[src/rtl/tm1638_byte_phy.sv]
// TM1638 byte engine: shifts one byte LSB-first on sclk/dio_out, or samples one byte from dio_in.
// STB is owned by the upstream sequencer; busy/done pace its steps.
module tm1638_byte_phy #(
    parameter int HALF_PERIOD = 6
) (
    input  logic       clk,
    input  logic       rst,
    input  logic       data_latch,
    input  logic       rw,
    input  logic [7:0] wr_data,
    output logic [7:0] rd_data,
    output logic       busy,
    output logic       done,
    output logic       sclk,
    output logic       dio_out,
    output logic       dio_oe,
    input  logic       dio_in,
    output logic [1:0] dbg_state
);

    // Handshake: data_latch is a valid strobe, !busy is ready; a transfer is
    // accepted on any edge where both are high, and done marks its completion.

    localparam int CW = $clog2(HALF_PERIOD + 1);
    localparam logic [CW-1:0] PH_LAST = CW'(HALF_PERIOD - 1);

    typedef enum logic [1:0] {
        S_IDLE = 2'd0,
        S_LOW  = 2'd1,
        S_HIGH = 2'd2
    } state_t;

    state_t          r_state;
    state_t          w_state_next;
    logic [CW-1:0]   r_phase;
    logic [2:0]      r_bit;
    logic [7:0]      r_shift;
    logic            r_mode;
    logic            r_done;
    logic            r_oe;
    logic [7:0]      r_rd_data;
    logic            w_phase_end;
    logic            w_accept;
    logic            w_last;
    logic [7:0]      w_rx;

    always_comb begin
        w_phase_end  = (r_phase == PH_LAST);
        w_accept     = data_latch && (r_state == S_IDLE);
        w_last       = (r_state == S_HIGH) && w_phase_end && (r_bit == 3'd7);
        w_rx         = r_shift;
        w_rx[r_bit]  = dio_in;
        w_state_next = r_state;
        case (r_state)
            S_IDLE:  if (data_latch) w_state_next = S_LOW;
            S_LOW:   if (w_phase_end) w_state_next = S_HIGH;
            S_HIGH:  if (w_phase_end) w_state_next = (r_bit == 3'd7) ? S_IDLE : S_LOW;
            default: w_state_next = S_IDLE;
        endcase
    end

    always_ff @(posedge clk) begin
        if (rst) r_state <= S_IDLE;
        else     r_state <= w_state_next;
    end

    always_ff @(posedge clk) begin
        if (rst) begin
            r_phase   <= '0;
            r_bit     <= 3'd0;
            r_shift   <= 8'h00;
            r_mode    <= 1'b1;
            r_done    <= 1'b0;
            r_oe      <= 1'b1;
            r_rd_data <= 8'h00;
        end else begin
            r_done <= w_last;
            if (w_accept) begin
                r_shift <= wr_data;
                r_mode  <= rw;
                r_oe    <= rw;
                r_bit   <= 3'd0;
                r_phase <= '0;
            end else if (r_state != S_IDLE) begin
                if (w_phase_end) begin
                    r_phase <= '0;
                    if (r_state == S_HIGH) begin
                        // The TM1638 changes DIO on the falling edge, so the end of HIGH is the safe sample point.
                        r_shift <= r_mode ? (r_shift >> 1) : w_rx;
                        r_bit   <= r_bit + 3'd1;
                        if (w_last && !r_mode) r_rd_data <= w_rx;
                    end
                end else begin
                    r_phase <= r_phase + CW'(1);
                end
            end
        end
    end

    assign busy      = (r_state != S_IDLE);
    assign done      = r_done;
    assign sclk      = (r_state != S_LOW);
    assign dio_out   = (busy && r_mode) ? r_shift[0] : 1'b1;
    assign dio_oe    = r_oe;
    assign rd_data   = r_rd_data;
    assign dbg_state = r_state;

endmodule
[config.mk]
export PLATFORM = asap7
export DESIGN_NAME = tm1638_byte_phy
export DESIGN_NICKNAME = d
export VERILOG_FILES = /design/src/rtl/tm1638_byte_phy.sv
export SDC_FILE = /design/constraint.sdc
export NUM_CORES = 1
export LEC_CHECK = 0
export BUFFER_PORTS_ARGS = -buffer_cell BUFx4_ASAP7_75t_R
export CORE_ASPECT_RATIO = 1.4
export CORE_UTILIZATION = 45
export CORNER = BC
export CTS_BUF_LIST = BUFx16f_ASAP7_75t_R
export DETAILED_ROUTE_END_ITERATION = 7
export GPL_ROUTABILITY_DRIVEN = 0
export HOLD_SLACK_MARGIN = 3.0
export PLACE_DENSITY = 0.69
export SYNTH_ARGS = -nofsm -noshare
export SYNTH_HDL_FRONTEND = slang
export SYNTH_SLANG_ARGS = --single-unit
[constraint.sdc]
# times in ps, capacitances in fF
create_clock -name clk -period 230 [get_ports clk]
set_input_delay 46 -clock clk [delete_from_list [all_inputs] [get_ports clk]]
set_output_delay 46 -clock clk [all_outputs]
set_load 0.5 [all_outputs]
* After elaboration in Yosys (flattened, before gate mapping)
Index checks and enable logic that the tools add are counted.
** Word-level totals
- Bits in registers :: 26
- Bits of input ports :: 13
- Output and inout bits :: 15
- Word-level logic and storage cells :: 52
** Operators by class
- $add $sub $neg :: 2
- Order comparisons :: 2
- Equal/unequal tests :: 8
- Muxes and demuxes :: 15
- Bitwise operators :: 1
- Reduce and logical (&&, ||, !) cells :: 17
** Operators with widths (count)
- 2-to-1 mux 8 bit :: 5
- AND reduction 3 bit :: 3
- bitwise mux 8 bit :: 1
- nonzero test 2 bit :: 4
- adder 3 x 1 -> 3 bit, second input constant :: 2
- equality test 3 bit, second input constant :: 2
- logical AND 1 bit :: 6
- 2-to-1 mux 2 bit :: 3
- inequality test 2 bit, second input constant :: 3
- case mux 2 bit (3 select lines) :: 1
- AND reduction 5 bit :: 1
- less-than comparator 3 x 4 -> 1 bit, second input constant :: 1
- demux 1 bit (select 3 bit) :: 1
- greater-or-equal comparator 3 x 1 -> 1 bit, second input constant :: 1
- 2-to-1 mux 1 bit :: 3
- 2-to-1 mux 3 bit :: 1
- equality test 2 x 1 -> 1 bit, second input constant :: 1
- equality test 2 bit, second input constant :: 1
- logical NOT 2 bit :: 1
- inequality test 2 x 1 -> 1 bit, second input constant :: 1
- OR reduction 2 bit :: 1
- logical NOT 1 bit :: 1
- NOT 1 bit :: 1

* Longest topological paths before layout
Gate-level depths: netlist of run 1.
- Word-level depth :: 10
- Mapped depth :: 6
- Mapped depth without buffers :: 5

* Worst setup path after synthesis of run 1
OpenSTA, ideal clock, no wires.
- Kind :: register to register
- From :: reg r_state[0] (netlist: dbg_state[0])
- To :: reg r_rd_data[2] (netlist: rd_data[2])
- Setup time :: 10.1 ps
- Arrival time :: 157.2 ps
- Required time :: 219.9 ps
- Slack :: 62.7 ps
- Cell stages (with the launch flop) :: 6
- Path buffers :: 1
- Period minus slack after synthesis :: 167.3 ps
- Path through :: DFFHQNx1 -> INVx3 -> OR5x1 -> OR3x1 -> BUFx3 -> OA211x2
** Between the ends
- Longest elaborated chain between the ends :: 5
- Elaborated cells between the ends (all ways) :: 9
- Those cells by class :: 1 x eq/ne; 1 x bitwise; 7 x reduce/logical
** Ends and longest elaborated chain
- from (decl) :: RTL line 33 : state_t r_state;
- from (signal assigned) :: RTL line 64 : else r_state <= w_state_next;
- equality test 2 bit :: RTL line 50, 87
- logical AND 1 bit (2 in a row) :: RTL line 50 : w_last = (r_state == S_HIGH) && w_phase_end && (r_bit == 3'd7);
- logical AND 1 bit :: RTL line 91 : if (w_last && !r_mode) r_rd_data <= w_rx;
- AND reduction 5 bit (no source line) *
- to (signal assigned) :: RTL line 91
- to (decl) :: RTL line 41 : logic [7:0] r_rd_data;
Every way passes the cells marked *; elsewhere a longest branch is shown, timed or not.
A chain may end at the register's enable or synchronous reset.

* Worst setup path after layout of run 1
- From :: reg r_state[1] (netlist: dbg_state[1])
- To :: out dio_out
** Between the ends
- Longest elaborated chain between the ends :: 3
** Ends and longest elaborated chain
- nonzero test 2 bit :: RTL line 100 : assign busy = (r_state != S_IDLE);
- logical AND 1 bit :: RTL line 103 : assign dio_out = (busy && r_mode) ? r_shift[0] : 1'b1;
- 2-to-1 mux 1 bit :: RTL line 103
- to (decl) :: RTL line 15 : output logic dio_out,
Every way passes these cells.

==> results.py, run 1 <==
metrics = {
    "clock_network": {
        "tritoncts_num_sinks": 26,
        "cts_tree": "done",
        "cts_root_buf": "BUFx16f",
        "cts_hold_buffers": 0,
        "ctsLongestPathBuffers": 2,
        "clk_latency_ps": 29,
        "cts-buffers-inserted": 3,
        "postCtsSetupRepairBufs": 0,
        "postCtsResizedCells": 0,
        "worst_setup_hold_path_clk_slew_ps": 10,
        "htree_num_levels": 1,
    },
    "synthesis": {
        "synth.cell_area_um2": 24.51,
        "synth_warnings": 1,
        "yosys.area.top_type_share": 0.3093,
        "syn_nets": 202,
        "synth_area_per_cell_um2": 0.1297,
        "netlist_instances": 189,
        "cell_taking_the_most_area_after_synthesis": "DFFHQNx1",
        "synth_cell_types": 28,
        "synthTopCellsByArea": "DFFHQNx1 31%, AO31x2 7.6%, AOI221x1 6.7%, NAND2x1 5.0%, OA211x2 4.8%",
        "seq_area_frac_synth": 0.3093,
        "synthesis_stage_register_bit_count": 26,
    },
    "power_and_ir_drop": {
        "power.switching_fraction": 0.2355,
        "power_leakage_nw": 18.36,
        "cellPowerDensity_nw_per_um2": 14780,
        "internal_portion_of_total_power_mw": 0.3374,
        "vdd_ir_drop_max_v": 0.004489,
        "p_sw_mw": 0.1040,
        "share_comb_of_total_power": 0.156,
        "seq_power_share": 0.422,
        "clk_pwr_share": 0.423,
    },
    "timing": {
        "achievable-frequency_mhz": 5053,
        "final_hold_viol_count": 0,
        "fin_tns_setup_ps": 0,
        "setup-violations-final": 0,
        "clock-skew-final_ps": 1.528,
        "slew-limit-headroom": 0.8035,
        "rsz0062_at_grt": "false",
        "tightestPinTransition_ps": 62.89,
        "layout_worst_path_cycle_share": 0.8604,
        "maxSlewViolCount": 0,
        "hold-worst-slack_ps": 39.48,
        "finalWorstPathRequiredPeriod_ps": 197.9,
    },
    "placed_design": {
        "count_of_port_buffers_added_during_placement": 27,
        "dp_hpwl_um": 356.2,
    },
    "global_routing": {
        "grt_pass1_vias": 1720,
        "grt_overflow": 0,
        "global_route.usage.total": 0.06630,
        "grt_pass1_wl_um": 760,
        "grt_max_degree": 21,
    },
    "routing": {
        "postRouteAntennaNets": 0,
        "detailed_route_drc_error_count": 0,
        "routed-via-count": 1831,
        "routed_via_density": 6.586,
        "drt_pre_antenna_iters": 2,
        "avgRoutedWirePerCell_um": 1.676,
        "drt-initial-drc-count": 35,
        "routed_wirelength_um": 466,
    },
    "floorplan": {
        "die_outline_height_um": 10.73,
        "floorplan_die_area_um2": 88.40,
        "die_width_um": 8.237,
        "io_pins": 28,
        "initial_utilization": 0.4568,
        "num_rows": 32,
        "coreArea_um2": 53.65,
    },
    "cells_and_area": {
        "n_antenna_cell": 0,
        "area_growth_syn_to_layout_pct": 21.83,
        "layout-drive-gt1-share": 0.4159,
        "nets": 228,
    },
    "setup_path": {
        "worst_setup_path_end_kind": "output pin",
        "crit_arrival_ps": 152,
        "critPathLaunchType": "register",
        "worstPathRequired_ps": 184,
        "crit_type": "register to output pin",
        "path_max_fanout": 7,
    },
    "run": {
        "max_cap_viol_count": 0,
    },
    "run_status": {
        "outcome": "finished clean",
    },
    "min_path": {
        "holdCritPathClass": "input port to register",
    },
}
cells in the mapped netlist:
master and n:
AOI21x1 1, AND3x1 9, AND4x1 6, AND5x1 4, OA211x2 10, NOR3x1 1
NOR2x1 5, OA21x2 11, AND2x2 9, AO21x1 11, BUFx3 2, INVx3 1
AOI211x1 3, OR3x1 9, AO31x2 8, NAND2x1 14, AOI221x1 8, INVx1 20
BUFx2 12, DFFHQNx1 26, XNOR2x2 2, OAI21x1 3, OA31x2 2, INVx2 1
OA22x2 1, OR4x1 4, OR5x1 1, OR2x2 5
worst max-delay path: stages (launching register included):
cell	delay (ps)
DFFHQNx1	52
AND2x2	30
OR3x1	22
BUFx4	18
logic make-up (layout without fill, tap and decap cells):
family | Yosys count | after routing | synth area share
and+or+nand+nor | 67 | 67 | 0.2540
AOI/OAI and AO/OA | 58 | 58 | 0.3397
buffers and inverters | 36 | 61 | 0.08388
DFF | 26 | 26 | 0.3093
xor gates and xnor gates | 2 | 2 | 0.01309
routing by layer:
| metal | track usage | up-vias | wire length [µm] |
|---|---|---|---|
| M5 | 0.01535 | 0 | 9 |
| M6 | 0 | 0 | 0 |
| M7 | 0 | - | 0 |
| M3 | 0.1501 | 94 | 241 |
| M1 | - | 732 | - |
| M4 | 0.01981 | 14 | 40 |
| M2 | 0.1334 | 991 | 174 |
path summary, 6_finish.rpt:
kind,slack (ps),end,cells after the start,from
hold / removal,39,rd_data[0],2,rst
hold reg to reg,40,rd_data[3],1,rd_data[3]
setup / recovery,32,dio_out,3,dbg_state[1]
setup reg to reg,45,rd_data[6],5,dbg_state[1]
sequential cells by signal, summed over array words and instances, names as in the netlist:
name,flops
r_shift,8
r_bit,3
dbg_state,2
dio_oe,1
done,1
rd_data,8
r_phase,3
stage by stage:
stage          total power, mW  cells  worst slack, ps  instance area (µm²)  utilization
6_report                0.4414    278            32.11                29.86       0.5565
5_1_grt                 0.4489    278            28.17                29.86       0.5565
4_1_cts                 0.4432    278            32.40                29.86       0.5565
3_5_place_dp            0.2594    274            42.15                28.84       0.5375
3_3_place_gp            0.2595    274            45.81                28.84       0.5375
2_1_floorplan           0.2411    189            62.72                24.51            -
placed cells by master, fill, tap and decap left out, drive strengths merged, types with 3 or more instances in the layout:
| master | netlist | final |
|---|---|---|
| AND2 | 9 | 9 |
| AND3 | 9 | 9 |
| AND4 | 6 | 6 |
| AND5 | 4 | 4 |
| AO21 | 11 | 11 |
| AO31 | 8 | 8 |
| AOI211 | 3 | 3 |
| AOI221 | 8 | 8 |
| BUF | 14 | 38 |
| DFFHQN | 26 | 26 |
| INV | 22 | 23 |
| NAND2 | 14 | 14 |
| NOR2 | 5 | 5 |
| OA21 | 11 | 11 |
| OA211 | 10 | 10 |
| OAI21 | 3 | 3 |
| OR2 | 5 | 5 |
| OR3 | 9 | 9 |
| OR4 | 4 | 4 |
power groups by stage:
stage | clock network (mW) | registers, mW | logic, mW
after floorplan | 0 | 0.190 | 0.0515
after global placement | 0 | 0.191 | 0.0689
after detailed placement | 0 | 0.191 | 0.0687
after CTS | 0.188 | 0.186 | 0.0691
after global routing | 0.191 | 0.186 | 0.0716
final | 0.187 | 0.186 | 0.0687
final cells by class:
cell class / count / area, µm²
Clock inverter: 1 / 0.05832
Timing Repair Buffer: 35 / 3.514
Fill cell: 283 / 23.79
Multi-Input combinational cell: 127 / 14.87
Clock buffer: 3 / 0.9623
Inverter: 22 / 1.006
Tap cell: 64 / 1.866
Sequential cell: 26 / 7.582
(Power assumes the default switching activity.)
==> inputs of run 2 (changes only) <==
Settings changed: REMOVE_ABC_BUFFERS set to 1.
==> run 2 against run 1 <==
Net effect: maximum frequency rose by 0.42%; critical path depth stayed put; critical endpoint unchanged; global-route usage rose by 0.29 points; routed wire length increased by 2.4%; register-to-register slack got worse by 4 ps; count of clock-buffer cells in the layout stayed put; clock skew is 0.26 ps higher; setup slack improved by 0.83 ps; sequential share of layout area is 0.10 points higher; worst hold slack lost 0.99 ps; highest routed layer unchanged; sequential cell count unchanged.
==> results.py, run 2 (synthesized netlist as in run 1, its figures left out) <==
metrics = {
    "placed_design": {
        "placed_cells": 274,
        "count_of_port_buffers_added_during_placement": 27,
        "dp_slack_ps": 40.89,
        "dp_hpwl_um": 358.5,
        "post_dp_cell_area_um2": 28.78,
    },
    "floorplan": {
        "coreArea_um2": 53.65,
        "floorplan_die_area_um2": 88.40,
        "die_outline_height_um": 10.73,
        "initial_utilization": 0.4568,
        "die_width_um": 8.237,
        "io_pins": 28,
        "num_rows": 32,
    },
    "power_and_ir_drop": {
        "share_comb_of_total_power": 0.155,
        "seq_power_share": 0.429,
        "internal_portion_of_total_power_mw": 0.3353,
        "cellPowerDensity_nw_per_um2": 14630,
        "fin_total_pwr_mw": 0.4351,
        "power_leakage_nw": 18.31,
        "vdd_ir_drop_max_v": 0.004313,
        "clk_pwr_share": 0.416,
        "p_sw_mw": 0.09983,
        "power.switching_fraction": 0.2294,
    },
    "timing": {
        "layout_worst_path_cycle_share": 0.8568,
        "final_worst_setup_slack_ps": 32.94,
        "slew-limit-headroom": 0.8204,
        "clock-skew-final_ps": 1.789,
        "setup-violations-final": 0,
        "tightestPinTransition_ps": 57.46,
        "hold-worst-slack_ps": 38.49,
        "final_hold_viol_count": 0,
        "maxSlewViolCount": 0,
        "rsz0062_at_grt": "false",
        "fin_tns_setup_ps": 0,
        "achievable-frequency_mhz": 5075,
        "finalWorstPathRequiredPeriod_ps": 197.1,
    },
    "cells_and_area": {
        "layout-drive-gt1-share": 0.4131,
        "finalInstanceArea_um2": 29.74,
        "n_antenna_cell": 0,
        "area_growth_syn_to_layout_pct": 21.36,
        "nFillCells": 293,
        "mostFrequentLayoutCell": "BUFx4",
        "sequential_cell_area_um2": 7.582,
        "mostFrequentLayoutCells": "27 x BUFx4, 26 x DFFHQNx1, 20 x INVx1, 14 x NAND2x1",
        "finalCoreUtilization": 0.5543,
        "nets": 228,
        "footprint_of_the_multi_input_gates_um2": 14.87,
        "layoutNonFillerInstCount": 277,
    },
    "clock_network": {
        "htree_num_levels": 1,
        "ctsLongestPathBuffers": 2,
        "cts_tree": "done",
        "postCtsResizedCells": 0,
        "clk_latency_ps": 30,
        "worst_setup_hold_path_clk_slew_ps": 10,
        "tritoncts_num_sinks": 26,
        "cts-buffers-inserted": 3,
        "cts_root_buf": "BUFx16f",
        "postCtsSetupRepairBufs": 0,
        "cts_hold_buffers": 0,
    },
    "routing": {
        "routed_via_density": 6.480,
        "postRouteAntennaNets": 0,
        "avgRoutedWirePerCell_um": 1.722,
        "detailed_route_drc_error_count": 0,
        "routed_wirelength_um": 477,
        "drt-initial-drc-count": 22,
        "drt_pre_antenna_iters": 2,
        "routed-via-count": 1795,
    },
    "global_routing": {
        "grt_pass1_vias": 1723,
        "grt_use_m2": 0.1375,
        "grt_pass1_wl_um": 783,
        "groute.layer.m3.usage": 0.1563,
        "global_route.usage.total": 0.06922,
        "grt_max_degree": 24,
        "globalRoutem4Util": 0.02123,
        "gr-max-usage-layer": "M3",
        "grt_overflow": 0,
    },
    "setup_path": {
        "critPathLaunchType": "register",
        "worstPathRequired_ps": 184,
        "worst-path-buf-inv": 1,
        "path_delay_family": "flip-flops",
        "path_max_fanout": 7,
        "crit_type": "register to output pin",
        "worst_setup_path_end_kind": "output pin",
        "critical-path-max-stage-delay_ps": 52,
        "slowest_stage": "DFFHQNx1",
        "crit_path_cell_trace": "AND2x2 > OR3x1 > BUFx4",
        "crit_arrival_ps": 151,
    },
    "run_status": {
        "outcome": "finished clean",
    },
    "min_path": {
        "holdCritPathClass": "input port to register",
    },
    "run": {
        "max_cap_viol_count": 0,
    },
}
-- run 2: cell count changes in the layout (fill, tap and decap cells not counted), sizes merged --
| cell | delta |
|---|---|
| INV | -1 |
-- run 2: final timing paths --
| kind | cells after the start | slack [ps] | start | endpoint |
|---|---|---|---|---|
| max | 3 | 33 | dbg_state[1] | dio_out |
| min | 2 | 38 | rst | dbg_state[1] |
| max reg2reg | 5 | 42 | dbg_state[1] | rd_data[6] |
| min reg2reg | 1 | 41 | rd_data[3] | rd_data[3] |
-- run 2: worst register-to-register path, stage by stage, from the launching register on --
cell	delay (ps)
DFFHQNx1	52
INVx2	13
AND5x1	48
BUFx3	28
AO31x2	18
OA211x2	19
-- run 2: power groups by stage --
stage / combinational [mW] / clock [mW] / sequential, mW
2_1_floorplan: 0.0460 / 0 / 0.192
3_3_place_gp: 0.0674 / 0 / 0.191
3_5_place_dp: 0.0676 / 0 / 0.191
4_1_cts: 0.0677 / 0.183 / 0.187
5_1_grt: 0.0704 / 0.187 / 0.187
6_report: 0.0676 / 0.181 / 0.186
-- run 2: layout make-up --
class	count	area share
flip-flops and latches	26	0.2549
well taps	64	0.06275
clock buffers	3	0.03235
repair buffers	35	0.1162
multi-input cells	127	0.5000
inverters	22	0.03382
-- run 2: routing by layer --
| metal | vias to the layer above | routed length (µm) | share of wire |
|---|---|---|---|
| M1 | 731 | - | - |
| M2 | 970 | 182 | 0.38 |
| M3 | 78 | 252 | 0.53 |
| M4 | 16 | 32 | 0.067 |
| M5 | 0 | 10 | 0.021 |
| M6 | 0 | 0 | 0 |
| M7 | - | 0 | 0 |
==> inputs of run 3 (changes only) <==
Settings changed: ABC_AREA set to 1.
==> run 3 against run 2 <==
Net effect: global-route usage decreased by 0.73 points; setup slack got worse by 13 ps; maximum frequency decreased by 6.3%; die area increased by 3.5%; clock power increased by 3%; cell count increased by 12%.
==> results.py, run 3 <==
metrics = {
    "run_status": {
        "outcome": "finished clean",
    },
    "floorplan": {
        "initial_utilization": 0.4690,
        "coreArea_um2": 54.59,
        "die_width_um": 8.374,
        "floorplan_die_area_um2": 91.48,
        "die_outline_height_um": 10.92,
        "num_rows": 32,
        "io_pins": 28,
    },
    "routing": {
        "routed_wirelength_um": 421,
        "drt-initial-drc-count": 34,
        "routed_via_density": 5.570,
        "detailed_route_drc_error_count": 0,
        "postRouteAntennaNets": 0,
        "routed-via-count": 1721,
        "drt_pre_antenna_iters": 2,
        "avgRoutedWirePerCell_um": 1.362,
    },
    "setup_path": {
        "critPathLaunchType": "register",
        "worstPathRequired_ps": 184,
        "path_max_fanout": 10,
        "crit_arrival_ps": 164,
        "crit_path_cell_trace": "INVx2 > BUFx4",
        "crit_type": "register to output pin",
        "worst-path-buf-inv": 2,
        "critical-path-max-stage-delay_ps": 69,
        "slowest_stage": "DFFHQNx1",
        "path_delay_family": "flip-flops",
        "worst_setup_path_end_kind": "output pin",
    },
    "timing": {
        "setup-violations-final": 0,
        "hold-worst-slack_ps": 33.47,
        "final_hold_viol_count": 0,
        "maxSlewViolCount": 0,
        "rsz0062_at_grt": "false",
        "tightestPinTransition_ps": 94.99,
        "finalWorstPathRequiredPeriod_ps": 210.4,
        "slew-limit-headroom": 0.7032,
        "achievable-frequency_mhz": 4754,
        "clock-skew-final_ps": 2.527,
        "layout_worst_path_cycle_share": 0.9146,
        "fin_tns_setup_ps": 0,
    },
    "clock_network": {
        "worst_setup_hold_path_clk_slew_ps": 11,
        "htree_num_levels": 1,
        "cts-buffers-inserted": 3,
        "cts_tree": "done",
        "postCtsSetupRepairBufs": 0,
        "postCtsResizedCells": 0,
        "cts_root_buf": "BUFx16f",
        "ctsLongestPathBuffers": 2,
        "tritoncts_num_sinks": 26,
        "cts_hold_buffers": 0,
        "clk_latency_ps": 30,
    },
    "synthesis": {
        "synth.cell_area_um2": 25.60,
        "seq_area_frac_synth": 0.2961,
        "synth_warnings": 1,
        "cell_taking_the_most_area_after_synthesis": "DFFHQNx1",
        "ys.flop_type": "DFFHQNx1",
        "yosys-top-cells-count": "37 x INVx1, 33 x NAND2x1, 26 x DFFHQNx1, 24 x AOI21x1, 23 x OAI21x1",
        "synthesis_stage_register_bit_count": 26,
        "synth_area_per_cell_um2": 0.1164,
        "synth.most_common_cell": "INVx1",
        "netlist_instances": 220,
        "asyncSetResetFlopFracSynth": 0,
        "synthTopCellsByArea": "DFFHQNx1 30%, NAND2x1 11%, AOI21x1 11%, OAI21x1 10%, NOR2x1 7.2%",
        "yosys.area.top_type_share": 0.2961,
        "synth_cell_types": 27,
    },
    "placed_design": {
        "count_of_port_buffers_added_during_placement": 27,
        "post_dp_cell_area_um2": 29.54,
        "dp_hpwl_um": 353.5,
    },
    "cells_and_area": {
        "mostFrequentLayoutCell": "INVx1",
        "area_growth_syn_to_layout_pct": 19.36,
        "nFillCells": 300,
        "finalInstanceArea_um2": 30.56,
        "mostFrequentLayoutCells": "37 x INVx1, 33 x NAND2x1, 27 x BUFx4, 26 x DFFHQNx1, 24 x AOI21x1",
        "layout-drive-gt1-share": 0.2531,
        "n_antenna_cell": 0,
        "nets": 259,
        "finalCoreUtilization": 0.5598,
    },
    "global_routing": {
        "global_route.usage.total": 0.06192,
        "grt_max_degree": 16,
        "grt_pass1_wl_um": 723,
        "grt_overflow": 0,
        "grt_pass1_vias": 1690,
    },
    "power_and_ir_drop": {
        "power_leakage_nw": 18.68,
        "cellPowerDensity_nw_per_um2": 15060,
        "vdd_ir_drop_max_v": 0.004355,
    },
    "run": {
        "max_cap_viol_count": 0,
    },
    "min_path": {
        "holdCritPathClass": "input port to register",
    },
}
-- run 3: layout make-up --
class,instances,area [µm²],area share
sequential,26,7.582,0.2481
clock inverter,1,0.05832,0.001908
timing repair buffer,32,3.193,0.1045
tap,64,1.866,0.06107
inverter,41,1.866,0.06107
multi-input combinational,142,15.03,0.4919
clock buffer,3,0.9623,0.03149
-- run 3: worst paths after layout --
| kind | cells after the start | to | from | slack (ps) |
|---|---|---|---|---|
| min reg2reg | 2 | rd_data[4] | rd_data[4] | 45 |
| min | 3 | dio_oe | rw | 33 |
| max reg2reg | 5 | r_shift[6] | dbg_state[0] | 28 |
| max | 2 | dio_oe | dio_oe | 20 |
-- run 3: stage by stage --
step | setup slack (ps) | total power, mW | cells
global route | 15.38 | 0.4722 | 309
detailed placement | 29.17 | 0.2797 | 305
CTS | 21.05 | 0.4634 | 309
finish | 19.64 | 0.4602 | 309
floorplan | 30.29 | 0.2561 | 209
global placement | 31.09 | 0.2795 | 305
-- run 3: report_power, final --
group	switching, mW	internal (mW)	leakage [nW]
registers	0.00691	0.180	4.22
clock network	0.0649	0.121	1.01
logic	0.0489	0.0381	13.4
total	0.121	0.339	18.7
-- run 3: metal layers --
layer | vias up | global-route usage | wire length (µm)
M2 | 910 | 0.1295 | 160
M1 | 739 | - | -
M3 | 54 | 0.1290 | 217
M6 | 0 | 0 | 0
M4 | 18 | 0.01714 | 26
M5 | 0 | 0.02525 | 17
M7 | - | 0 | 0
-- run 3: worst register-to-register path, delay by kind of cell, from the launching register on --
kind,cells,stage delay [ps]
compound gates,3,87
flops,1,53
simple gates,2,51
-- run 3: logic make-up after synthesis --
logic type / count (synthesis) / synth area share
AO/OA/AOI/OAI: 68 / 0.2967
XOR/XNOR: 1 / 0.006264
buffers and inverters: 52 / 0.1167
flip-flops: 26 / 0.2961
AND/OR/NAND/NOR: 73 / 0.2842
